### src/rtl/uart_pkg.sv
// Shared encodings for the configurable UART transmitter: FSM states and parity modes.
package uart_pkg;

    typedef enum logic [2:0] {
        ST_IDLE  = 3'd0,
        ST_START = 3'd1,
        ST_DATA  = 3'd2,
        ST_PAR   = 3'd3,
        ST_STOP1 = 3'd4,
        ST_STOP2 = 3'd5
    } state_t;

    localparam int PARITY_NONE = 0;
    localparam int PARITY_EVEN = 1;
    localparam int PARITY_ODD  = 2;

    // Bit counter width; covers up to 8 data bits.
    localparam int CNT_W = 4;

endpackage

### src/rtl/uart_transmitter_cfg.sv
// UART transmitter with compile-time frame format, paced by an external baud tick.
// Each frame bit is launched on a tick and held until the next tick.
module uart_transmitter_cfg
    import uart_pkg::*;
#(
    parameter int DATA_BITS = 8,
    parameter int PARITY    = 0,
    parameter int STOP_BITS = 1
) (
    input  logic       sys_clk,
    input  logic       sys_rst_n,
    input  logic       tx_clk_en,
    input  logic       tx_valid,
    input  logic [7:0] tx_data,
    output logic       tx_ready,
    output logic       uart_tx,
    output logic       uart_tx_busy,
    output logic       tx_done
);

    generate
        if (DATA_BITS < 5 || DATA_BITS > 8 || PARITY < 0 || PARITY > 2 ||
            STOP_BITS < 1 || STOP_BITS > 2) begin : g_bad_param
            $error("uart_transmitter_cfg: illegal DATA_BITS/PARITY/STOP_BITS");
        end
    endgenerate

    localparam logic [CNT_W-1:0] LAST_BIT = CNT_W'(DATA_BITS - 1);
    localparam logic             PAR_INV  = (PARITY == PARITY_ODD);

    state_t               state, state_n;
    logic [DATA_BITS-1:0] shift, shift_n;
    logic [CNT_W-1:0]     cnt, cnt_n;
    logic                 par, par_n;
    logic                 tx_n, done_n;

    always_ff @(posedge sys_clk or negedge sys_rst_n) begin
        if (!sys_rst_n) begin
            state   <= ST_IDLE;
            shift   <= '0;
            cnt     <= '0;
            par     <= 1'b0;
            uart_tx <= 1'b1;
            tx_done <= 1'b0;
        end else begin
            state   <= state_n;
            shift   <= shift_n;
            cnt     <= cnt_n;
            par     <= par_n;
            uart_tx <= tx_n;
            tx_done <= done_n;
        end
    end

    // Parity accumulates from the latched bits as they shift out.
    always_comb begin
        state_n = state;
        shift_n = shift;
        cnt_n   = cnt;
        par_n   = par;
        tx_n    = uart_tx;
        done_n  = 1'b0;
        case (state)
            ST_IDLE: begin
                if (tx_valid) begin
                    shift_n = tx_data[DATA_BITS-1:0];
                    cnt_n   = '0;
                    par_n   = 1'b0;
                    state_n = ST_START;
                end
            end
            ST_START: begin
                if (tx_clk_en) begin
                    tx_n    = 1'b0;
                    state_n = ST_DATA;
                end
            end
            ST_DATA: begin
                if (tx_clk_en) begin
                    tx_n    = shift[0];
                    par_n   = par ^ shift[0];
                    shift_n = shift >> 1;
                    cnt_n   = cnt + 1'b1;
                    if (cnt == LAST_BIT)
                        state_n = (PARITY != PARITY_NONE) ? ST_PAR : ST_STOP1;
                end
            end
            ST_PAR: begin
                if (tx_clk_en) begin
                    tx_n    = par ^ PAR_INV;
                    state_n = ST_STOP1;
                end
            end
            ST_STOP1: begin
                if (tx_clk_en) begin
                    tx_n = 1'b1;
                    if (STOP_BITS == 2) begin
                        state_n = ST_STOP2;
                    end else begin
                        state_n = ST_IDLE;
                        done_n  = 1'b1;
                    end
                end
            end
            ST_STOP2: begin
                if (tx_clk_en) begin
                    tx_n    = 1'b1;
                    state_n = ST_IDLE;
                    done_n  = 1'b1;
                end
            end
            default: begin
                state_n = ST_IDLE;
                tx_n    = 1'b1;
            end
        endcase
    end

    assign tx_ready     = (state == ST_IDLE);
    assign uart_tx_busy = ~tx_ready;

endmodule

### config.mk
export PLATFORM = ihp-sg13g2
export DESIGN_NAME = uart_transmitter_cfg
export DESIGN_NICKNAME = d
export VERILOG_FILES = /design/src/rtl/uart_pkg.sv /design/src/rtl/uart_transmitter_cfg.sv
export SDC_FILE = /design/constraint.sdc
export NUM_CORES = 1
export LEC_CHECK = 0
export ABC_AREA = 1
export BUFFER_PORTS_ARGS = -buffer_cell sg13g2_buf_2
export CELL_PAD_IN_SITES_DETAIL_PLACEMENT = 0
export CELL_PAD_IN_SITES_GLOBAL_PLACEMENT = 1
export CORE_AREA = 24 24 87 90
export CTS_BUF_LIST = sg13g2_buf_8
export DETAILED_ROUTE_END_ITERATION = 7
export DIE_AREA = 0 0 111 114
export MAX_ROUTING_LAYER = Metal4
export PLACE_DENSITY_LB_ADDON = 0.1
export SETUP_SLACK_MARGIN = 0.5
export SYNTH_ARGS = -nofsm -noshare
export SYNTH_HDL_FRONTEND = slang
export SYNTH_SLANG_ARGS = --single-unit
### constraint.sdc
create_clock -name sys_clk -period 2.85 [get_ports sys_clk]
set_clock_uncertainty 0.1 [all_clocks]
set_input_delay 0 -clock sys_clk [delete_from_list [all_inputs] [get_ports sys_clk]]
set_output_delay 0 -clock sys_clk [all_outputs]
set_load 0.005 [all_outputs]
==> metrics.txt, run 1 <==
Max VDD drop=7242 uV; initial drt markers=29; crit path launch type=register; pins over their fanout limit=0; slowest CP cell=dfrbpq_1; crit-path max FO=8; Post-synth top cells=22 x nand2_1, 18 x dfrbpq_1, 18 x o21ai_1; share of layout cells above drive strength 1=19.59%; critical path, cell by cell=inv_4 -> nor2_2 -> nand2_2 -> nor2_2 -> nor2_2 -> buf_1 -> buf_1 -> o21ai_1; Clock Sinks=18; Rel. slew slack=approximately 90%; Final setup violation count=0; Yosys warning count=1; Max Clock Freq=0.7762 GHz; CTS buffer count=5; HPWL Detailed=2347 um; Avg Inst Size Synth=14.66 um2; max incr delay on CP=roughly 0.26 ns; DR vias/cell=5.196; Syn Inst Count=116; cell taking the most area after synthesis=dfrbpq_1; CTS clk-pin slew, worst paths=about 0.020 ns; H-Tree Depth=2; routed wire length per instance=19.43 um; RSZ-0062 raised after global routing=no; Synth area leaders=dfrbpq_1 52%, o21ai_1 9.6%, nand2_1 9.4%; syn nets=128; initial antenna violation count=0; all-layer global routing usage=between 4 and 5%; synthesis-to-layout area growth=21.99%; reg2reg path depth=8; vias in the first global route=835; quantity of hold-fixing buffers added after cts=6; Hold Path Class=input pin to register; main flop type after synthesis=dfrbpq_1; Resized cells post-CTS=0; endpoints failing hold=0; Placer Congestion=0.5596; Longest Clk Path Bufs=2; sequential-to-total area share from yosys stat=51.87%; Initial DRT Pass Iterations=4; antenna-violating nets left=0; Post-Route WL=2876 um; largest net degree at the start of global routing=9; DRC violations left=0; GRT overflow=0; period utilization=45.20%; Via Count=769; fin. max-slew vios=0; nets@finish=160; Least-Margin Pin Slew=0.2270 ns; Hold Path Cell Cnt=3; Synth Register Bits=18; Critical Setup Path Class=register to register; CORE AREA=0.003803 mm2; die area=between 0.01 and 0.015 mm2; first-pass GRT wire length=4809 um; setup TNS=0 ns; min Tclk post-route=1.288 ns; CTS tree=done; Pwr per Cell Area=slightly below 500 mW/mm2; Yosys top cell area share=51.87%; TAP cells=0; reg-to-reg slack, setup=1.56 ns; outcome=finished, final reports clean; CTS Root Cell=buf_8; ant diodes=0; die height=approximately 110 um; P_leak=119.4 nW; crit-path most repeated cell=nor2_2; Rows=16; max-cap viol count=0; Clk Latency, worst-skew pair=between 0.1 and 0.15 ns; crit path capture type=register; postcts setup bufs=0; WP data arrival=1.19 ns; chip width=around 110 um; io pins=16; Req. time, crit path=roughly 2.8 ns; Cell variety after synth=17; Post-Syn Area=0.001700 mm2; Layout Cells excl Fill=approximately 150; placed insts=135; Starting Density=44.70%; count leader, synth=nand2_1; Port Buffers=15
==> layout by cell type (no fill, tap or decap) <==
cell	count
a21oi_1	6
buf_1	6
buf_2	15
buf_8	5
dfrbpq_1	18
dlygate4sd3_1	6
inv_1	18
inv_4	1
nand2_1	22
nand2_2	2
nand2b_1	6
nand3_1	4
nand4_1	1
nor2_1	6
nor2_2	5
nor2b_1	2
nor3_1	6
nor3_2	1
o21ai_1	18
==> worst max-delay path, delay by kind of cell (launching register included) <==
| kind | cells | cell delay [ns] |
|---|---|---|
| simple gates | 4 | 0.35 |
| compound gates | 1 | 0.12 |
| flops | 1 | 0.26 |
| buf+inv | 3 | 0.32 |
==> worst paths after layout <==
kind	start	to
max in group asynchronous	sys_rst_n	shift[4]$_DFFE_PN0P_
min	tx_data[4]	shift[4]$_DFFE_PN0P_
min in group asynchronous	sys_rst_n	state[1]$_DFFE_PN0P_
min reg2reg	shift[2]$_DFFE_PN0P_	shift[2]$_DFFE_PN0P_
max	state[1]$_DFFE_PN0P_	shift[3]$_DFFE_PN0P_
max reg2reg	state[1]$_DFFE_PN0P_	shift[3]$_DFFE_PN0P_
==> flip-flops by register name (all words and copies together) (netlist names) <==
register,flops
cnt,4
tx_done,1
uart_tx,1
shift,8
state,3
par,1
==> report_power, final <==
group          total (mW)  internal [mW]  switching, mW
registers           0.544          0.493         0.0507
logic               0.267          0.115          0.152
clock network       0.197          0.131         0.0655
total                1.01          0.739          0.268
==> stage by stage <==
step | power [mW] | cell area (um2) | worst slack, ns | hold WS (ns) | utilization (%)
floorplan | 0.7341 | 1700 | 1.873 | -0.002992 | -
global placement | 0.8083 | 1847 | 1.600 | 0.08255 | 48.57
detailed placement | 0.8103 | 1847 | 1.581 | 0.09273 | 48.57
CTS | 1.017 | 2074 | 1.566 | 0.007335 | 54.53
global route | 1.075 | 2074 | 1.460 | 0.02139 | 54.53
finish | 1.007 | 2074 | 1.562 | 0.01438 | 54.53
==> cell families after synthesis <==
| logic type | count (synthesis) | synth area share, % |
|---|---|---|
| compound gates | 24 | 12.81 |
| simple gates | 55 | 27.64 |
| buf+inv | 19 | 7.684 |
| flops | 18 | 51.87 |
==> final cells by class <==
type                            instances  area, um2
Fill cell                             222       1729
Inverter                               17      97.98
Sequential cell                        18      881.8
Clock buffer                            5      117.9
Timing Repair Buffer                   27      277.6
Clock inverter                          2      10.89
Multi-Input combinational cell         79      687.7
==> layer usage <==
metal	track usage (%)	vias to the layer above	wire [um]
Metal1	-	451	-
Metal2	8.716	310	1627
Metal3	5.826	8	1231
Metal4	0	0	17
Metal5	-	-	0
Note: power is estimated with default switching activity, not from simulation.
==> run 2: changes to the inputs <==
--- a/config.mk
+++ b/config.mk
@@ -5,14 +5,14 @@
 export SDC_FILE = /design/constraint.sdc
 export NUM_CORES = 1
 export LEC_CHECK = 0
-export ABC_AREA = 1
+export ABC_AREA = 0
 export BUFFER_PORTS_ARGS = -buffer_cell sg13g2_buf_2
 export CELL_PAD_IN_SITES_DETAIL_PLACEMENT = 0
 export CELL_PAD_IN_SITES_GLOBAL_PLACEMENT = 1
-export CORE_AREA = 24 24 87 90
+export CORE_MARGIN = 24
+export CORE_UTILIZATION = 45
 export CTS_BUF_LIST = sg13g2_buf_8
 export DETAILED_ROUTE_END_ITERATION = 7
-export DIE_AREA = 0 0 111 114
 export MAX_ROUTING_LAYER = Metal4
 export PLACE_DENSITY_LB_ADDON = 0.1
 export SETUP_SLACK_MARGIN = 0.5
==> constraint.sdc (replaced) <==
create_clock -name sys_clk -period 1.3 [get_ports sys_clk]
set_clock_uncertainty 0.1 [all_clocks]
set_input_delay 0 -clock sys_clk [delete_from_list [all_inputs] [get_ports sys_clk]]
set_output_delay 0 -clock sys_clk [all_outputs]
set_load 0.005 [all_outputs]
==> metrics.txt, run 2 <==
biggest regs=shift (8), cnt (4), state (3); CTS Root Cell=buf_8; final core occ=64.34%; hold slack=0.01591 ns; first-pass GRT wire length=5104 um; Yosys top cell area share=50.57%; sequential-to-total area share from yosys stat=50.57%; sw frac=25.41%; initial drt markers=73; CTS clk-pin slew, worst paths=roughly 0.030 ns; endpoints failing hold=0; fin. max-slew vios=0; TAP cells=0; most common cell after layout, fill and taps aside=buf_1; reg2reg path depth=6; Initial DRT Pass Iterations=4; antenna-violating nets left=0; crit path launch type=register; RSZ-0062 raised after global routing=yes; Max VDD drop=6265 uV; vias in the first global route=844; io pins=16; layout filler cell count=177; Critical Setup Path Class=register to register; Final setup violation count=0; placed insts=roughly 110; chip width=110.2 um; GRT overflow=0; synthesis-to-layout area growth=29.55%; Synth Register Bits=18; CORE AREA=0.003511 mm2; Post-Route WL=3165 um; outcome=finished, final reports clean; Max Clock Freq=1.002 GHz; P_leak=95.04 nW; reg-to-reg slack, setup=0.30 ns; Layout Cells excl Fill=140; Rel. slew slack=93.28%; crit-path max FO=7; Flop pwr share=45.8%; CTS buffer count=5; Via Count=783; internal power=1.951 mW; Avg Inst Size Synth=19.37 um2; Clk Latency, worst-skew pair=between 0.1 and 0.15 ns; max-cap viol count=0; HPWL Detailed=2153 um; Least-Margin Pin Slew=0.1684 ns; WP data arrival=0.92 ns; Yosys warning count=1; CTS tree=done; pins over their fanout limit=0; Post-Syn Area=0.001744 mm2; Hold Path Class=input pin to async pin; Clock Sinks=18; die height=110.2 um; share of layout cells above drive strength 1=30.00%; die area=roughly 0.012 mm2; H-Tree Depth=2; Rows=15; worst r2r dst=shift[1]$_DFFE_PN0P_; period utilization=76.80%; cell taking the most area after synthesis=dfrbpq_1; Combinational Power Share=37.4%; ant diodes=0; main flop type after synthesis=dfrbpq_1; DR vias/cell=5.593; Reg with most FFs=shift; Syn Inst Count=90; Port Buffers=15; Net Sw Power=0.6645 mW; Cell variety after synth=24; Placer Congestion=0.5839; worst r2r src=state[1]$_DFFE_PN0P_; min Tclk post-route=0.9984 ns; Post-DP Area=0.001843 mm2; DRC violations left=0; Post-synth top cells=18 x dfrbpq_1, 15 x mux2_1, 7 x inv_1, 7 x nor2_1, 7 x o21ai_1; initial antenna violation count=0; routed wire length per instance=22.61 um; Req. time, crit path=1.22 ns; Final Cell Area=0.002259 mm2; all-layer global routing usage=5.333%; most frequent cells in the layout=22 x buf_1, 19 x buf_2, 15 x mux2_1, 15 x dfrbpq_1, 10 x inv_1; Largest register FFs=8; crit path capture type=register; clock share of power=about 17%; syn nets=102; nets@finish=~150; count leader, synth=dfrbpq_1; largest net degree at the start of global routing=9; setup TNS=0 ns; Longest Clk Path Bufs=2; Synth area leaders=dfrbpq_1 51%, mux2_1 16%, o21ai_1 3.6%; Starting Density=49.66%; Pwr per Cell Area=between 1000 and 1500 mW/mm2
==> run 2: cells by family (layout without fill, tap and decap cells) <==
| group | count (synthesis) | in the layout | share of synthesized area [%] |
|---|---|---|---|
| AOI/OAI and AO/OA | 15 | 15 | 8.633 |
| xor gates and xnor gates | 1 | 1 | 0.8325 |
| buffers and inverters | 13 | 63 | 9.782 |
| DFF | 18 | 18 | 50.57 |
| and+or+nand+nor | 28 | 28 | 14.57 |
| muxes | 15 | 15 | 15.61 |
==> run 2: worst max-delay path, cell delays in order (launching register included) <==
cell and delay, ns:
dfrbpq_2 0.20, buf_8 0.09, inv_8 0.02, nor3_2 0.08, buf_8 0.11, mux2_1 0.16, mux2_1 0.11
==> run 2: final cells by class <==
type	count	area (um2)	share of cell area, %
clock buffers	5	117.9	5.221
clock inverters	3	16.33	0.7229
inverters	8	56.25	2.490
multi-input cells	59	731.2	32.37
flip-flops and latches	18	887.2	39.28
repair buffers	47	450.0	19.92
==> run 2: worst max-delay path by stage <==
| stage | endpoint | slack [ns] | cells after the start | from |
|---|---|---|---|---|
| 2_1_floorplan | shift[0]$_DFFE_PN0P_ | 0.27 | 5 | state[1]$_DFFE_PN0P_ |
| 3_3_place_gp | shift[1]$_DFFE_PN0P_ | 0.18 | 3 | state[2]$_DFFE_PN0P_ |
| 6_report | shift[1]$_DFFE_PN0P_ | 0.30 | 6 | state[1]$_DFFE_PN0P_ |
| 3_5_place_dp | shift[2]$_DFFE_PN0P_ | 0.16 | 4 | state[1]$_DFFE_PN0P_ |
| 4_1_cts | shift[1]$_DFFE_PN0P_ | 0.31 | 5 | state[1]$_DFFE_PN0P_ |
| 5_1_grt | shift[2]$_DFFE_PN0P_ | 0.24 | 4 | state[1]$_DFFE_PN0P_ |
==> run 2: layer usage <==
| metal | global-route usage [%] | wire length, um |
|---|---|---|
| Metal4 | 0.03852 | 106 |
| Metal3 | 6.066 | 1349 |
| Metal5 | - | 0 |
| Metal2 | 9.669 | 1709 |
==> run 2: power by group through the flow <==
stage | clock (mW) | combinational, mW | sequential, mW
floorplan | 0 | 0.667 | 1.16
global placement | 0 | 0.684 | 1.21
detailed placement | 0 | 0.694 | 1.21
CTS | 0.448 | 0.880 | 1.21
global route | 0.475 | 1.07 | 1.22
finish | 0.438 | 0.979 | 1.20
==> run 2: metrics by stage <==
stage	setup slack (ns)	power, mW
after floorplan	0.2673	1.827
after global placement	0.1822	1.892
after detailed placement	0.1601	1.909
after CTS	0.3125	2.536
after global routing	0.2357	2.767
final	0.3016	2.615
==> run 2: timing repair <==
item,in CTS,in global routing
gates resized for setup,10,5
pin swaps,7,6
setup endpoints to repair,19,20
setup buffers,16,5
hold buffers,2,0
endpoints found under the hold margin,2,0
==> run 3: changes to the inputs <==
==> constraint.sdc (replaced) <==
create_clock -name sys_clk -period 1.04 [get_ports sys_clk]
set_clock_uncertainty 0.1 [all_clocks]
set_input_delay 0 -clock sys_clk [delete_from_list [all_inputs] [get_ports sys_clk]]
set_output_delay 0 -clock sys_clk [all_outputs]
set_load 0.005 [all_outputs]
==> metrics.txt, run 3 (same netlist as run 2, synthesis figures left out) <==
max-cap viol count=0; failing checks=hold timing; slowest CP cell=dfrbpq_2; reg2reg path depth=4; Rel. slew slack=92.29%; Longest Clk Path Bufs=2; ant diodes=0; Layout Cells excl Fill=136; Clk Latency, worst-skew pair=0.14 ns; Tot Pwr=about 3.4 mW; Critical Setup Path Class=register to register; initial antenna violation count=0; CTS clk-pin slew, worst paths=0.03 ns; Largest register FFs=8; H-Tree Depth=2; pins over their fanout limit=0; Starting Density=49.66%; Hold Path Cell Cnt=3; Placer Congestion=~0.59; endpoints failing hold=6; biggest regs=shift (8), cnt (4), state (3); sw frac=24.62%; crit path launch type=register; chip width=between 100 and 150 um; Final setup violation count=0; Pwr per Cell Area=1471 mW/mm2; initial drt markers=57; share of layout cells above drive strength 1=37.50%; placed insts=112; nets@finish=147; GRT overflow=0; CTS Root Cell=buf_8; P_leak=95.24 nW; hold slack=-0.06659 ns; CORE AREA=0.003511 mm2; routed wire length per instance=about 22 um; Max Clock Freq=0.9991 GHz; CTS tree=done; reg-to-reg slack, setup=0.04 ns; HPWL Detailed=2125 um; antenna-violating nets left=0; Rows=15; Initial DRT Pass Iterations=4; crit-path max FO=8; max incr delay on CP=0.23 ns; DR vias/cell=5.397; Combinational Power Share=38.3%; RSZ-0062 raised after global routing=yes; vias in the first global route=821; most common cell after layout, fill and taps aside=buf_2; critical path, cell by cell=and2_1 -> o21ai_1 -> buf_4 -> mux2_1; crit path capture type=register; setup TNS=0 ns; io pins=16; period utilization=96.24%; Via Count=between 700 and 800; die height=110.2 um; outcome=finished, violations left; Hold Path Class=input pin to register; Reg with most FFs=shift; most frequent cells in the layout=19 x buf_2, 16 x buf_1, 15 x mux2_1; DRC violations left=0; Post-Route WL=3026 um; fin. max-slew vios=0; Flop pwr share=45.2%; Net Sw Power=between 0.8 and 0.9 mW; Port Buffers=15; first-pass GRT wire length=slightly below 5000 um; clock share of power=roughly 17%; WP data arrival=0.92 ns; Clock Sinks=18; internal power=2.537 mW; largest net degree at the start of global routing=9; die area=0.01215 mm2; CTS buffer count=5; all-layer global routing usage=5.345%; Req. time, crit path=0.96 ns; synthesis-to-layout area growth=31.22%; min Tclk post-route=1.001 ns; Max VDD drop=17270 uV; Least-Margin Pin Slew=0.1933 ns; TAP cells=0
run 3: final timing paths:
path                                       from                   end
setup / recovery           state[1]$_DFFE_PN0P_  shift[3]$_DFFE_PN0P_
max in group asynchronous             sys_rst_n  state[0]$_DFFE_PN0P_
min in group asynchronous             sys_rst_n  shift[6]$_DFFE_PN0P_
hold / removal                       tx_data[6]  shift[6]$_DFFE_PN0P_
hold reg to reg             uart_tx$_DFFE_PN1P_   uart_tx$_DFFE_PN1P_
setup reg to reg           state[1]$_DFFE_PN0P_  shift[3]$_DFFE_PN0P_
run 3: power groups by stage:
stage,sequential (mW),combinational (mW),clock [mW]
6_report,1.52,1.29,0.554
5_1_grt,1.55,1.41,0.608
4_1_cts,1.52,1.25,0.564
3_5_place_dp,1.53,0.915,0
3_3_place_gp,1.53,0.905,0
2_1_floorplan,1.46,0.834,0
run 3: worst max-delay path, delay by kind of cell, from the launching register on:
family | cells | cell delay (ns)
DFF | 1 | 0.23
muxes | 1 | 0.17
buffers and inverters | 1 | 0.16
AOI/OAI and AO/OA | 1 | 0.12
and+or+nand+nor | 1 | 0.10
run 3: repair_timing:
| item | in CTS | in global routing |
|---|---|---|
| gates resized for setup | 23 | 4 |
| endpoints found under the setup margin | 20 | 21 |
| setup buffers | 12 | 4 |
| gates cloned | 0 | 0 |
| pin swaps | 7 | 5 |
| endpoints found under the hold margin | 6 | 6 |
run 3: cell type report:
class,count,area [um2]
Inverter,8,58.06
Multi-Input combinational cell,59,736.6
Clock inverter,3,16.33
Timing Repair Buffer,43,468.1
Clock buffer,5,117.9
Fill cell,177,1223
Sequential cell,18,890.9
run 3: routing by layer:
metal / wire length (um) / GRT usage (%) / vias to the layer above
Metal5: 0 / - / -
Metal4: 41 / 0 / 0
Metal3: 1329 / 6.478 / 9
Metal2: 1655 / 9.206 / 313
Metal1: - / - / 412
run 3: per-stage QoR:
step	util [%]	instance area [um2]	setup slack, ns
after floorplan	-	1778	0.007251
after global placement	53.80	1889	0.05809
after detailed placement	53.80	1889	0.02721
after CTS	63.98	2246	0.04566
after global routing	65.17	2288	0.01010
final	65.17	2288	0.03913
